==> src/rtl/bw_iodll_ctl.sv <==
// Master-DLL loop controller: filters early/late phase-detector votes into a saturating
// delay code, applies a signed trim, and manages lock, bypass and test-freeze modes.
module bw_iodll_ctl #(
    parameter int CODE_W    = 5,
    parameter int TRIM_W    = 3,
    parameter int FILT_TH   = 4,
    parameter int LOCK_CNT  = 8,
    parameter int LOSS_CNT  = 4,
    parameter int INIT_CODE = 16
) (
    input  logic              ddr_clk_in,
    input  logic              io_dll_reset_l,
    input  logic              pd_early,
    input  logic              pd_late,
    input  logic [TRIM_W-1:0] delay_ctrl,
    input  logic              io_dll_bypass_l,
    input  logic [CODE_W-1:0] bypass_data,
    input  logic              ddr_testmode_l,
    output logic              iodll_lock,
    output logic [CODE_W-1:0] lpf_out,
    output logic              strobe,
    output logic              overflow,
    output logic              underflow,
    output logic [1:0]        o_dbg_state
);
    localparam int ACC_W = $clog2(FILT_TH) + 2;
    localparam int REV_W = $clog2(LOCK_CNT + 1);
    localparam int RUN_W = $clog2(LOSS_CNT + 1);
    localparam logic [CODE_W-1:0]       CODE_MAX = {CODE_W{1'b1}};
    localparam logic [CODE_W-1:0]       CODE_INI = CODE_W'(INIT_CODE);
    localparam logic signed [ACC_W-1:0] TH_P     = ACC_W'(FILT_TH);
    localparam logic signed [ACC_W-1:0] TH_N     = -TH_P;
    localparam logic [REV_W-1:0]        REV_MAX  = REV_W'(LOCK_CNT);
    localparam logic [RUN_W-1:0]        RUN_MAX  = RUN_W'(LOSS_CNT);

    typedef enum logic [1:0] {
        S_ACQ    = 2'd0,
        S_TRACK  = 2'd1,
        S_BYPASS = 2'd2,
        S_FREEZE = 2'd3
    } state_t;

    state_t                   r_state, w_state_nxt;
    logic signed [ACC_W-1:0]  r_acc, w_acc_sum, w_acc_nxt;
    logic [CODE_W-1:0]        r_code, w_code_nxt;
    logic [CODE_W-1:0]        r_lpf, w_lpf_nxt;
    logic [REV_W-1:0]         r_rev, w_rev_nxt;
    logic [RUN_W-1:0]         r_run, w_run_nxt;
    logic                     r_lock, w_lock_nxt;
    logic                     r_strobe, r_ovf, r_udf;
    logic                     r_have_prev, r_prev_up, r_frz_track;
    logic                     w_loop, w_step_up, w_step_dn, w_step;

    // Clamp code + sign-extended trim into the legal code range.
    function automatic logic [CODE_W-1:0] sat_add(input logic [CODE_W-1:0] c,
                                                  input logic [TRIM_W-1:0] t);
        logic signed [CODE_W+1:0] sum;
        sum = $signed({2'b00, c}) + $signed({{(CODE_W+2-TRIM_W){t[TRIM_W-1]}}, t});
        if (sum < 0)                           return '0;
        else if (sum > $signed({2'b00, CODE_MAX})) return CODE_MAX;
        else                                   return sum[CODE_W-1:0];
    endfunction

    assign w_loop = io_dll_bypass_l && ddr_testmode_l && (r_state == S_ACQ || r_state == S_TRACK);

    always_comb begin
        w_acc_sum   = r_acc;
        w_acc_nxt   = r_acc;
        w_code_nxt  = r_code;
        w_rev_nxt   = r_rev;
        w_run_nxt   = r_run;
        w_state_nxt = r_state;
        if (pd_early && !pd_late)      w_acc_sum = r_acc + ACC_W'(1);
        else if (pd_late && !pd_early) w_acc_sum = r_acc - ACC_W'(1);
        w_step_up = w_loop && (w_acc_sum == TH_P);
        w_step_dn = w_loop && (w_acc_sum == TH_N);
        w_step    = w_step_up || w_step_dn;

        if (w_loop) w_acc_nxt = w_step ? '0 : w_acc_sum;
        if (w_step_up && r_code != CODE_MAX) w_code_nxt = r_code + CODE_W'(1);
        if (w_step_dn && r_code != '0)       w_code_nxt = r_code - CODE_W'(1);

        // A held (saturated) step still counts in its requested direction.
        if (w_step) begin
            if (r_have_prev && (r_prev_up != w_step_up)) begin
                w_rev_nxt = (r_rev == REV_MAX) ? r_rev : r_rev + REV_W'(1);
                w_run_nxt = RUN_W'(1);
            end else begin
                w_run_nxt = (r_run == RUN_MAX) ? r_run : r_run + RUN_W'(1);
                w_rev_nxt = '0;
            end
        end

        if (!io_dll_bypass_l) begin
            w_state_nxt = S_BYPASS;
            w_acc_nxt   = '0;
            w_rev_nxt   = '0;
            w_run_nxt   = '0;
        end else begin
            case (r_state)
                S_BYPASS: w_state_nxt = S_ACQ;
                S_FREEZE: if (ddr_testmode_l) w_state_nxt = r_frz_track ? S_TRACK : S_ACQ;
                S_ACQ:
                    if (!ddr_testmode_l)                    w_state_nxt = S_FREEZE;
                    else if (w_step && w_rev_nxt == REV_MAX) w_state_nxt = S_TRACK;
                S_TRACK:
                    if (!ddr_testmode_l)                    w_state_nxt = S_FREEZE;
                    else if (w_step && w_run_nxt == RUN_MAX) w_state_nxt = S_ACQ;
                default: w_state_nxt = S_ACQ;
            endcase
        end
        w_lock_nxt = (w_state_nxt == S_TRACK) || (w_state_nxt == S_FREEZE && r_lock);
        w_lpf_nxt  = io_dll_bypass_l ? sat_add(r_code, delay_ctrl) : bypass_data;
    end

    always_ff @(posedge ddr_clk_in) begin
        if (!io_dll_reset_l) begin
            r_state     <= S_ACQ;
            r_acc       <= '0;
            r_code      <= CODE_INI;
            r_rev       <= '0;
            r_run       <= '0;
            r_lock      <= 1'b0;
            r_ovf       <= 1'b0;
            r_udf       <= 1'b0;
            r_strobe    <= 1'b0;
            r_have_prev <= 1'b0;
            r_prev_up   <= 1'b0;
            r_frz_track <= 1'b0;
            r_lpf       <= io_dll_bypass_l ? sat_add(CODE_INI, delay_ctrl) : bypass_data;
        end else begin
            r_state  <= w_state_nxt;
            r_acc    <= w_acc_nxt;
            r_code   <= w_code_nxt;
            r_rev    <= w_rev_nxt;
            r_run    <= w_run_nxt;
            r_lock   <= w_lock_nxt;
            r_ovf    <= r_ovf | (w_step_up && r_code == CODE_MAX);
            r_udf    <= r_udf | (w_step_dn && r_code == '0);
            r_lpf    <= w_lpf_nxt;
            r_strobe <= (w_lpf_nxt != r_lpf);
            if (w_step) begin
                r_have_prev <= 1'b1;
                r_prev_up   <= w_step_up;
            end
            if (w_state_nxt == S_FREEZE && r_state != S_FREEZE)
                r_frz_track <= (r_state == S_TRACK);
        end
    end

    assign iodll_lock  = r_lock;
    assign lpf_out     = r_lpf;
    assign strobe      = r_strobe;
    assign overflow    = r_ovf;
    assign underflow   = r_udf;
    assign o_dbg_state = r_state;
endmodule
==> config.mk <==
export PLATFORM = ihp-sg13g2
export DESIGN_NAME = bw_iodll_ctl
export DESIGN_NICKNAME = d
export VERILOG_FILES = /design/src/rtl/bw_iodll_ctl.sv
export SDC_FILE = /design/constraint.sdc
export NUM_CORES = 1
export LEC_CHECK = 0
export BUFFER_PORTS_ARGS = -buffer_cell sg13g2_buf_2
export CAP_MARGIN = 20
export CORE_ASPECT_RATIO = 0.75
export CORE_MARGIN = 18
export CORE_UTILIZATION = 50
export CTS_CLUSTER_SIZE = 8
export DETAILED_ROUTE_END_ITERATION = 7
export PLACE_DENSITY = 0.7
export SYNTH_ARGS = -nofsm -noshare
export SYNTH_HDL_FRONTEND = slang
export SYNTH_SLANG_ARGS = --single-unit
==> constraint.sdc <==
create_clock -name ddr_clk_in -period 1.4 [get_ports ddr_clk_in]
set_input_delay 0.21 -clock ddr_clk_in [delete_from_list [all_inputs] [get_ports ddr_clk_in]]
set_output_delay 0.21 -clock ddr_clk_in [all_outputs]
set_load 0.05 [all_outputs]
* Word level (Yosys, flattened, before mapping)
Cells that the tools add are included.
Word-level totals: register bits after elaboration 30, logic and storage cells 94
Cells by class: $add $sub $neg 8, $lt $le $gt $ge 4, equality and inequality tests 16, mux-type cells 26, bitwise operators 2, reductions and logical operators 25
Operator list (count):
- $mux W5 | 9
- $mux W4 | 6
- $logic_and A1 B1 Y1 | 15
- $gt A7 B6 Y1 const B | 2
- $lt A7 B1 Y1 const B | 2
- $eq A4 B4 Y1 const B | 3
- $mux W2 | 6
- $mux W3 | 3
- $pmux W2 S4 | 1
- $add A6 B3 Y7 | 1
- $add A6 B3 Y7 const A | 1
- $eq A2 B2 Y1 const B | 3
- $eq A3 B3 Y1 const B | 2
- $add A5 B1 Y5 const B | 1
- $eq A5 B5 Y1 const B | 1
- $logic_not A5 Y1 | 1
- $ne A5 B5 Y1 | 1
- $ne A5 B5 Y1 const B | 1
- $reduce_bool A5 Y1 | 1
- $sub A5 B1 Y5 const B | 1
- $add A4 B1 Y4 const B | 1
- $add A4 B2 Y4 const B | 1
- $eq A2 B1 Y1 const B | 2
- $eq A4 B3 Y1 const B | 1
- other kinds (11) | 15

* Longest topological paths before layout
Gate-level depths: netlist (run 1).
word-level depth 19, gate-level depth with buffers 9

* Worst setup path after synthesis (run 1)
No wires, ideal clock.
path type input port to flip-flop, start input port pd_late, end register r_code[3], setup time 0.122 ns, arrival 1.202 ns, data required time 1.278 ns, path slack 0.076 ns, stages on the path 8, path through nor2b_2 nand3b_1 a21o_1 buf_4 and4_2 nor3_1 nor2b_2 mux2_1
Between the ends: cells in the longest elaborated chain, start to end 7
Ends and longest elaborated chain:
- start, declared | RTL line 14 | input logic pd_late,
- $logic_and A1 B1 Y1 or $logic_not A1 Y1 (tied branches) | RTL line 74, 73
- $mux W4 or $logic_and A1 B1 Y1 (tied branches) | RTL line 74, 73
- $mux W4 (*) | RTL line 73 | if (pd_early && !pd_late) w_acc_sum = r_acc + ACC_W'(1);
- $eq A4 B3 Y1 or $eq A4 B4 Y1 (tied branches) | RTL line 76, 75
- $logic_and A1 B1 Y1, on equally long branches | RTL line 76, 75
- $logic_and A1 B1 Y1, on equally long branches | RTL line 81, 80
- $mux W5 or $reduce_bool A2 Y1 (tied branches)
- end signal, assigned | RTL line 134 | r_code <= w_code_nxt;
- end, declared | RTL line 45 | logic [CODE_W-1:0] r_code, w_code_nxt;
Every way passes the cells marked *; elsewhere a longest branch is shown, timed or not. A chain may end at the register's enable or synchronous reset.

* Worst setup path after layout (run 1)
start register r_code[1], end register r_strobe (netlist: strobe)
Between the ends: cells in the longest elaborated chain, start to end 6
Ends and longest elaborated chain:
- $add A6 B3 Y7 (*) | RTL line 58 | sum = $signed({2'b00, c}) + $signed({{(CODE_W+2-TRIM_W){t[TRIM_W-1]}}, t});
- $gt A7 B6 Y1 | RTL line 60 | else if (sum > $signed({2'b00, CODE_MAX})) return CODE_MAX;
- $mux W5 | RTL line 60
- $mux W5 (*) | RTL line 59 | if (sum < 0) return '0;
- $mux W5 (*) | RTL line 113 | w_lpf_nxt = io_dll_bypass_l ? sat_add(r_code, delay_ctrl) : bypass_data;
- $ne A5 B5 Y1 (*) | RTL line 141 | r_strobe <= (w_lpf_nxt != r_lpf);
- end signal, assigned | RTL line 141
- end, declared | RTL line 50 | logic r_strobe, r_ovf, r_udf;
Marks and branches as above.

==> metrics.yaml, run 1 <==
tns_ns: 0
syn_inst: 311
ios: 25
powerDensity_mw_per_mm2: 368
slowest_delay_ns: 0.23
grt_remaining_overflow: 0
rsz0062_at_grt: "true"
place.gp.congestion: 0.520
antenna_cells: 0
clk_pin_slew_ns: 0.04
cp-end-kind: "flop"
route.detailed.drc: 0
layout_min_cycle_time_ns: 1.35
htree_num_levels: 3
core_region_area_mm2: 0.00795
cts.sinks: 30
dr.pass1.iters: 4
r2r-end: "strobe"
critPathRequiredTime_ns: 1.51
crit_end: "strobe"
dp_hpwl_um: 6920
wl_per_cell_um: 20.7
ys.flop_type: "dfrbpq_1"
hold_viol: 0
worst_pin_slew_ns: 0.246
yosysWarnings: 1
root_buffer: "buf_4"
cts_tree: "built"
ys_ff_latch: 30
netlist.area_leader.share: 0.350
layout-drive-gt1-share: 0.142
numCtsBuffers: 9
final_util: 0.643
fin_cells: 423
cpLargestDelayFamily: "compound AO/OA/AOI/OAI gates"
dp_cells: 402
grt_max_degree: 9
rows: 20
tap_cells: 0
hold_depth: 3
cp.depth: 7
reg2regPathDepth: 7
totalWireLength_um: 8750
via_count: 2459
synth_common_cells: "o21ai_1, nor2_1, dfrbpq_1"
post-synth-top-area-cell: "dfrbpq_1"
finalSetupViolCount: 0
nets: 437
drt_iter0_drc: 125
grt_pass1_vias: 2468
yosysSeqAreaShare: 0.350
cp-startpoint: "r_code[1]"
die_y_um: 115
initial_core_util: 0.528
grt_pass1_wl_um: 14200
r2r_slack_ns: 0.05
start_kind: "flop"
fin_worst_skew_ns: 0.00555
worstReg2RegStart: "r_code[1]"
hold_buffers: 0
port_buffers: 24
die-area_mm2: 0.0164
ir_drop_mv: 3.27
crit_fanout: 6
synth_most_common_cell: "o21ai_1"
via_per_inst: 5.81
clock_path_buffers: 2
fmax_ghz: 0.738
fill_cells: 446
worstSetupPathType: "flop to flop"
grt.total_usage: 0.0761
fanout_violations: 0
synth.distinct_cells: 36
path_buf_inv: 0
cpMaxStageDelayCell: "a221oi_1"
leakage_nw: 195
cpMostUsedCell: "o21ai_1"
die_x_um: 142
avgSynthCellArea_um2: 13.5
drt.antenna.violating_nets: 0
period_share: 0.968
min_path_type: "input port to flop"
synth_area_mm2: 0.00420
insertion_delay_ns: 0.23
status: "complete, no violations"
crit_chain: "a22oi_1, or3_1, o21ai_1, a221oi_1, xor2_1, nor4_2, o21ai_1"
arrival_ns: 1.46
antenna_found_initial: 0
drv_cap: 0
relSlewSlack: 0.902
synth_area_leaders: "dfrbpq_1, o21ai_1, nor2_1"
syn2layout_area_growth_pct: 21.7
report.final.slew_viol_count: 0
[sequential cells by signal (all words and copies together) (netlist names), 2 cells and up]
signal and cells:
o_dbg_state 2, r_acc 4, r_run 3, r_rev 4, lpf_out 5, r_code 5
[timing repair]
| item | 4_1_cts | 5_1_grt |
|---|---|---|
| pin swaps | 3 | 20 |
| setup endpoints to repair | 5 | 20 |
| hold endpoints to repair | 0 | 0 |
| setup buffers | 2 | 9 |
| gates resized for setup | 2 | 15 |
[cell type report]
type	count	area [um^2]	area share
Sequential cell	30	1480	0.289
Clock buffer	9	131	0.0256
Clock inverter	2	10.9	0.00213
Tie cell	30	218	0.0426
Inverter	20	111	0.0217
Timing Repair Buffer	89	704	0.138
Multi-Input combinational cell	243	2460	0.481
[logic make-up (layout without fill, tap and decap cells)]
group           count (synthesis)  count (layout)  synth area share
simple gates                  142             142             0.304
compound gates                 77              77             0.180
buf+inv                        37             120            0.0739
flops                          30              30             0.350
xor+xnor                       16              16            0.0553
mux                             8               8            0.0350
other cells                     1              30           0.00173
[tightest hold or removal path: cells and delay by family]
family                 cells  cell delay, ns
buffers and inverters      1            0.07
and+or+nand+nor            1            0.06
AOI/OAI and AO/OA          1            0.03
[cell usage in the layout (no fill, tap or decap), types with 2 or more instances in the layout]
cell,n
buf_1,60
buf_4,10
nor4_2,2
or3_1,2
dfrbpq_2,4
a221oi_1,4
nand3b_1,4
or2_1,3
inv_1,21
nor2_1,31
dfrbpq_1,26
a21oi_1,23
and2_1,5
or4_1,2
nand3_1,18
buf_2,28
nor3_2,2
nand2_2,2
xnor2_1,12
nand4_1,9
nand2_1,26
mux2_1,7
nor2b_2,5
nor3_1,9
nor2b_1,10
a22oi_1,12
nand2b_1,6
a21o_1,3
tiehi,30
xor2_1,4
o21ai_1,34
[where the power goes]
part           internal, mW  switching, mW
Combinational        0.0885          0.144
Clock                 0.239          0.220
Sequential             1.17         0.0137
Total                  1.50          0.379
[worst min-delay path by stage]
| stage | from | to | slack [ns] |
|---|---|---|---|
| after detailed placement | underflow | underflow | 0.28 |
| final | bypass_data[1] | lpf_out[1] | 0.18 |
| after global placement | underflow | underflow | 0.28 |
| after CTS | bypass_data[1] | lpf_out[1] | 0.16 |
| after floorplan | r_frz_track | r_frz_track | 0.27 |
| after global routing | bypass_data[3] | lpf_out[3] | 0.16 |
[through the flow]
stage	setup WS (ns)	hold slack, ns	cell area (um^2)	power [mW]
floorplan	0.0759	0.273	4410	1.35
global placement	-0.0237	0.282	4830	1.42
detailed placement	-0.0911	0.283	4830	1.42
CTS	0.00194	0.164	4990	1.88
global route	-0.0683	0.160	5110	1.96
finish	0.0454	0.180	5110	1.88
[routing by layer]
metal	routed length [um]	part of all wire	vias up	global-route usage
Metal1	-	-	1302	-
Metal4	230	0.026	0	0
Metal3	4370	0.50	63	0.136
Metal5	0	0	-	0
Metal2	4150	0.47	1094	0.171
Note: power is estimated with default switching activity, not from simulation.
==> inputs of run 2 (changes only) <==
--- a/config.mk
+++ b/config.mk
@@ -9,10 +9,10 @@
 export CAP_MARGIN = 20
 export CORE_ASPECT_RATIO = 0.75
 export CORE_MARGIN = 18
-export CORE_UTILIZATION = 50
+export CORE_UTILIZATION = 60
 export CTS_CLUSTER_SIZE = 8
 export DETAILED_ROUTE_END_ITERATION = 7
-export PLACE_DENSITY = 0.7
+export PLACE_DENSITY = 0.82
 export SYNTH_ARGS = -nofsm -noshare
 export SYNTH_HDL_FRONTEND = slang
 export SYNTH_SLANG_ARGS = --single-unit
==> run 2 against run 1 <==
  * Hold slack got worse by 0.0093 ns
  * Wire length fell by 3.4%
  * Clock skew grew 0.0015 ns
  * Critical path depth unchanged
  * Global-route usage rose by 0.80 points
  * Fmax up 0.56%
  * Clock power shrank 1%
  * Critical endpoint unchanged
  * Core utilization rose by 14 points
==> metrics.yaml, run 2 (synthesized netlist as in run 1, its figures left out) <==
status: "complete, no violations"
numCtsBuffers: 9
cp-end-kind: "flop"
start_kind: "flop"
nets: 438
dp_cells: 405
report.final.slew_viol_count: 0
tns_ns: 0
grt_pass1_wl_um: 13700
dp_hpwl_um: 6760
finalSetupViolCount: 0
clk_pin_slew_ns: 0.04
drv_cap: 0
worstSetupPathType: "flop to flop"
relSlewSlack: 0.894
hold_viol: 0
leakage_nw: 115
grt_remaining_overflow: 0
ir_drop_mv: 11.3
finalWorstSetupSlack_ns: 0.0530
core_region_area_mm2: 0.00653
die_y_um: 108
grt_pass1_vias: 2411
die-area_mm2: 0.0144
root_buffer: "buf_4"
final_common_cell: "buf_1"
via_per_inst: 5.85
dr.pass1.iters: 4
die_x_um: 133
layout_common_cells: "buf_1, o21ai_1, nor2_1, buf_2, tiehi"
crit_fanout: 6
drt_iter0_drc: 140
fin_cells: 424
grt_max_degree: 9
fmax_ghz: 0.742
arrival_ns: 1.45
via_count: 2480
critPathRequiredTime_ns: 1.51
wl_per_cell_um: 19.9
tap_cells: 0
clock_path_buffers: 2
powerDensity_mw_per_mm2: 369
period_share: 0.962
syn2layout_area_growth_pct: 21.1
cts.sinks: 30
initial_core_util: 0.642
final_util: 0.778
fanout_violations: 0
layout_min_cycle_time_ns: 1.35
drt.antenna.violating_nets: 0
insertion_delay_ns: 0.23
grt.total_usage: 0.0841
antenna_cells: 0
rsz0062_at_grt: "true"
fill_cells: 298
ios: 25
rows: 18
pre_cts_slack_ns: -0.0515
multi_input_area_mm2: 0.00243
cts_tree: "built"
fin_worst_skew_ns: 0.00701
route.detailed.drc: 0
layout-drive-gt1-share: 0.132
antenna_found_initial: 0
htree_num_levels: 3
regArea_mm2: 0.00148
worst_pin_slew_ns: 0.267
totalWireLength_um: 8450
place.gp.congestion: 0.506
min_path_type: "input port to flop"
port_buffers: 24
## run 2: cell types whose count changed in the layout (fill, tap and decap cells not counted), sizes merged
cell  change
buf       +1
## run 2: routing by layer
layer | vias up | GRT usage | routed length [um]
Metal5 | - | 0 | 16
Metal4 | 5 | 0 | 278
Metal3 | 82 | 0.148 | 4260
Metal2 | 1093 | 0.193 | 3890
Metal1 | 1300 | - | -
## run 2: worst max-delay path, cell delays in order, from the launching register on
cell      delay, ns
dfrbpq_2       0.19
a22oi_1        0.19
or3_1          0.18
o21ai_1        0.08
a221oi_1       0.21
xor2_1         0.14
nor4_2         0.17
o21ai_1        0.07
## run 2: path summary, 6_finish.rpt
check,start,slack [ns],depth (start not counted),to
setup reg to reg,r_code[1],0.05,7,strobe
hold reg to reg,underflow,0.30,2,underflow
hold / removal,bypass_data[0],0.17,3,lpf_out[0]
setup / recovery,r_code[1],0.05,7,strobe
## run 2: where the power goes
group | internal [mW] | switching [mW] | total (mW)
clock | 0.239 | 0.215 | 0.454
combinational | 0.0903 | 0.146 | 0.236
sequential | 1.17 | 0.0138 | 1.19
## run 2: repair_timing
action                                  4_1_cts  5_1_grt
gates resized for setup                       0       11
hold buffers                                  0        0
pin swaps                                     1       13
setup buffers                                 1        7
cloned                                        0        0
endpoints found under the setup margin        3       18
## run 2: per-stage QoR
step	cell area [um^2]	hold WS [ns]	total power [mW]
floorplan	4410	0.273	1.35
global placement	4850	0.281	1.42
detailed placement	4850	0.293	1.43
CTS	5000	0.163	1.88
global route	5080	0.146	1.95
finish	5080	0.170	1.88
## run 2: area by class of cell
type	instances	area share
tie	30	0.0428
timing repair buffer	90	0.139
inverter	20	0.0218
clock buffer	9	0.0257
clock inverter	2	0.00214
sequential	30	0.290
multi-input combinational	243	0.478
==> inputs of run 3 (changes only) <==
--- a/config.mk
+++ b/config.mk
@@ -13,6 +13,7 @@
 export CTS_CLUSTER_SIZE = 8
 export DETAILED_ROUTE_END_ITERATION = 7
 export PLACE_DENSITY = 0.82
+export RECOVER_POWER = 100
 export SYNTH_ARGS = -nofsm -noshare
 export SYNTH_HDL_FRONTEND = slang
 export SYNTH_SLANG_ARGS = --single-unit
==> run 3 against run 2 <==
  * Combinational power decreased by 2%
  * Count of clock-buffer cells in the layout unchanged
  * Final cell count unchanged
  * Worst setup slack got worse by 0.020 ns
  * Register-to-register slack got worse by 0.02 ns
  * Power decreased by 0.33%
  * Via count decreased by 0.97%
  * Critical path type unchanged
  * Die area unchanged
  * Sequential power about the same
==> metrics.yaml, run 3 (synthesized netlist as in run 1, its figures left out) <==
port_buffers: 24
dr.pass1.iters: 4
regArea_mm2: 0.00147
layout_common_cells: "buf_1, o21ai_1, nor2_1, tiehi"
via_count: 2456
ir_drop_mv: 11.3
multi_input_area_mm2: 0.00243
critPathRequiredTime_ns: 1.50
worstSetupPathType: "flop to flop"
grt.total_usage: 0.0841
grt_pass1_wl_um: 13700
htree_num_levels: 3
cp-end-kind: "flop"
die-area_mm2: 0.0144
tap_cells: 0
busiest_layer: "Metal2"
layout-drive-gt1-share: 0.0991
pre_cts_slack_ns: -0.0515
final_common_cell: "buf_1"
cts.sinks: 30
power_mw: 1.87
drt_iter0_drc: 138
fin_worst_skew_ns: 0.00718
antenna_cells: 0
numCtsBuffers: 9
grt_remaining_overflow: 0
route.detailed.drc: 0
leakage_nw: 116
fmax_ghz: 0.732
hold_depth: 3
wl_per_cell_um: 20.0
placed_cell_area_mm2: 0.00485
min_path_type: "input port to flop"
grt_util_metal4: 0
initial_core_util: 0.642
fill_cells: 303
drt-metal2-wl_um: 3900
core_region_area_mm2: 0.00653
syn2layout_area_growth_pct: 20.5
reg2regPathDepth: 8
drt.antenna.violating_nets: 0
metal2_usage: 0.193
hold_slack_ns: 0.172
place.gp.congestion: 0.506
grt_pass1_vias: 2411
crit_fanout: 5
nets: 438
wl_metal3_um: 4290
relSlewSlack: 0.893
worst_pin_slew_ns: 0.267
metal3_usage: 0.148
root_buffer: "buf_4"
rsz0062_at_grt: "true"
rows: 18
status: "complete, no violations"
fanout_violations: 0
period_share: 0.976
dp_hpwl_um: 6760
via_per_inst: 5.79
finalSetupViolCount: 0
final_util: 0.774
arrival_ns: 1.47
ios: 25
die_x_um: 133
start_kind: "flop"
dr_wl_metal4_um: 244
cts_tree: "built"
insertion_delay_ns: 0.22
finalWorstSetupSlack_ns: 0.0330
fin_area_mm2: 0.00506
antenna_found_initial: 0
drv_cap: 0
hold_viol: 0
clk_pin_slew_ns: 0.04
clock_path_buffers: 2
layout_min_cycle_time_ns: 1.37
powerDensity_mw_per_mm2: 370
grt_max_degree: 9
hold_buffers: 0
die_y_um: 108
report.final.slew_viol_count: 0
totalWireLength_um: 8460
-- run 3: changes by cell type in the layout (fill, tap and decap cells not counted) --
cell,previous run,this run
nand2_2,1,0
dfrbpq_2,3,2
and2_2,2,1
and2_1,4,5
dfrbpq_1,27,28
buf_2,30,19
nand2_1,27,28
buf_1,60,71
-- run 3: metrics by stage --
step / instances / TNS, ns
3_3_place_gp: 405 / -0.0225
3_5_place_dp: 405 / -0.162
5_1_grt: 424 / -0.525
6_report: 424 / 0
2_1_floorplan: 340 / 0
4_1_cts: 417 / 0
-- run 3: routing by layer --
| metal | part of all wire | vias up |
|---|---|---|
| Metal1 | - | 1300 |
| Metal2 | 0.46 | 1089 |
| Metal3 | 0.51 | 65 |
| Metal4 | 0.029 | 2 |
| Metal5 | 0.0031 | - |
-- run 3: cell type report --
class / instances / area share
inverter: 20 / 0.0219
clock buffer: 9 / 0.0258
clock inverter: 2 / 0.00215
tie: 30 / 0.0431
timing repair buffer: 90 / 0.136
sequential: 30 / 0.291
multi-input combinational: 243 / 0.480
-- run 3: what timing repair did --
| action | 4_1_cts | 5_1_grt |
|---|---|---|
| endpoints found under the hold margin | 0 | 0 |
| pin swaps | 1 | 13 |
| setup endpoints to repair | 3 | 18 |
| setup buffers | 1 | 7 |
| gates resized for setup | 0 | 11 |
-- run 3: final timing paths --
| kind | slack (ns) | endpoint | start |
|---|---|---|---|
| worst max register to register | 0.03 | r_code[3] | r_acc[1] |
| worst min-delay path | 0.17 | lpf_out[0] | bypass_data[0] |
| worst max-delay path | 0.03 | r_code[3] | r_acc[1] |
| worst min register to register | 0.30 | underflow | underflow |
-- run 3: critical path, stage by stage (launching register included) --
cell	delay (ns)
dfrbpq_1	0.23
nor2b_1	0.12
a22oi_1	0.08
o21ai_1	0.15
nand2_1	0.12
buf_1	0.09
nor3_1	0.15
nor2b_2	0.15
mux2_1	0.16
-- run 3: power by group --
part | switching, mW | total (mW) | internal, mW
Combinational | 0.146 | 0.232 | 0.0855
Sequential | 0.0135 | 1.19 | 1.17
Clock | 0.214 | 0.453 | 0.239
Total | 0.373 | 1.87 | 1.50
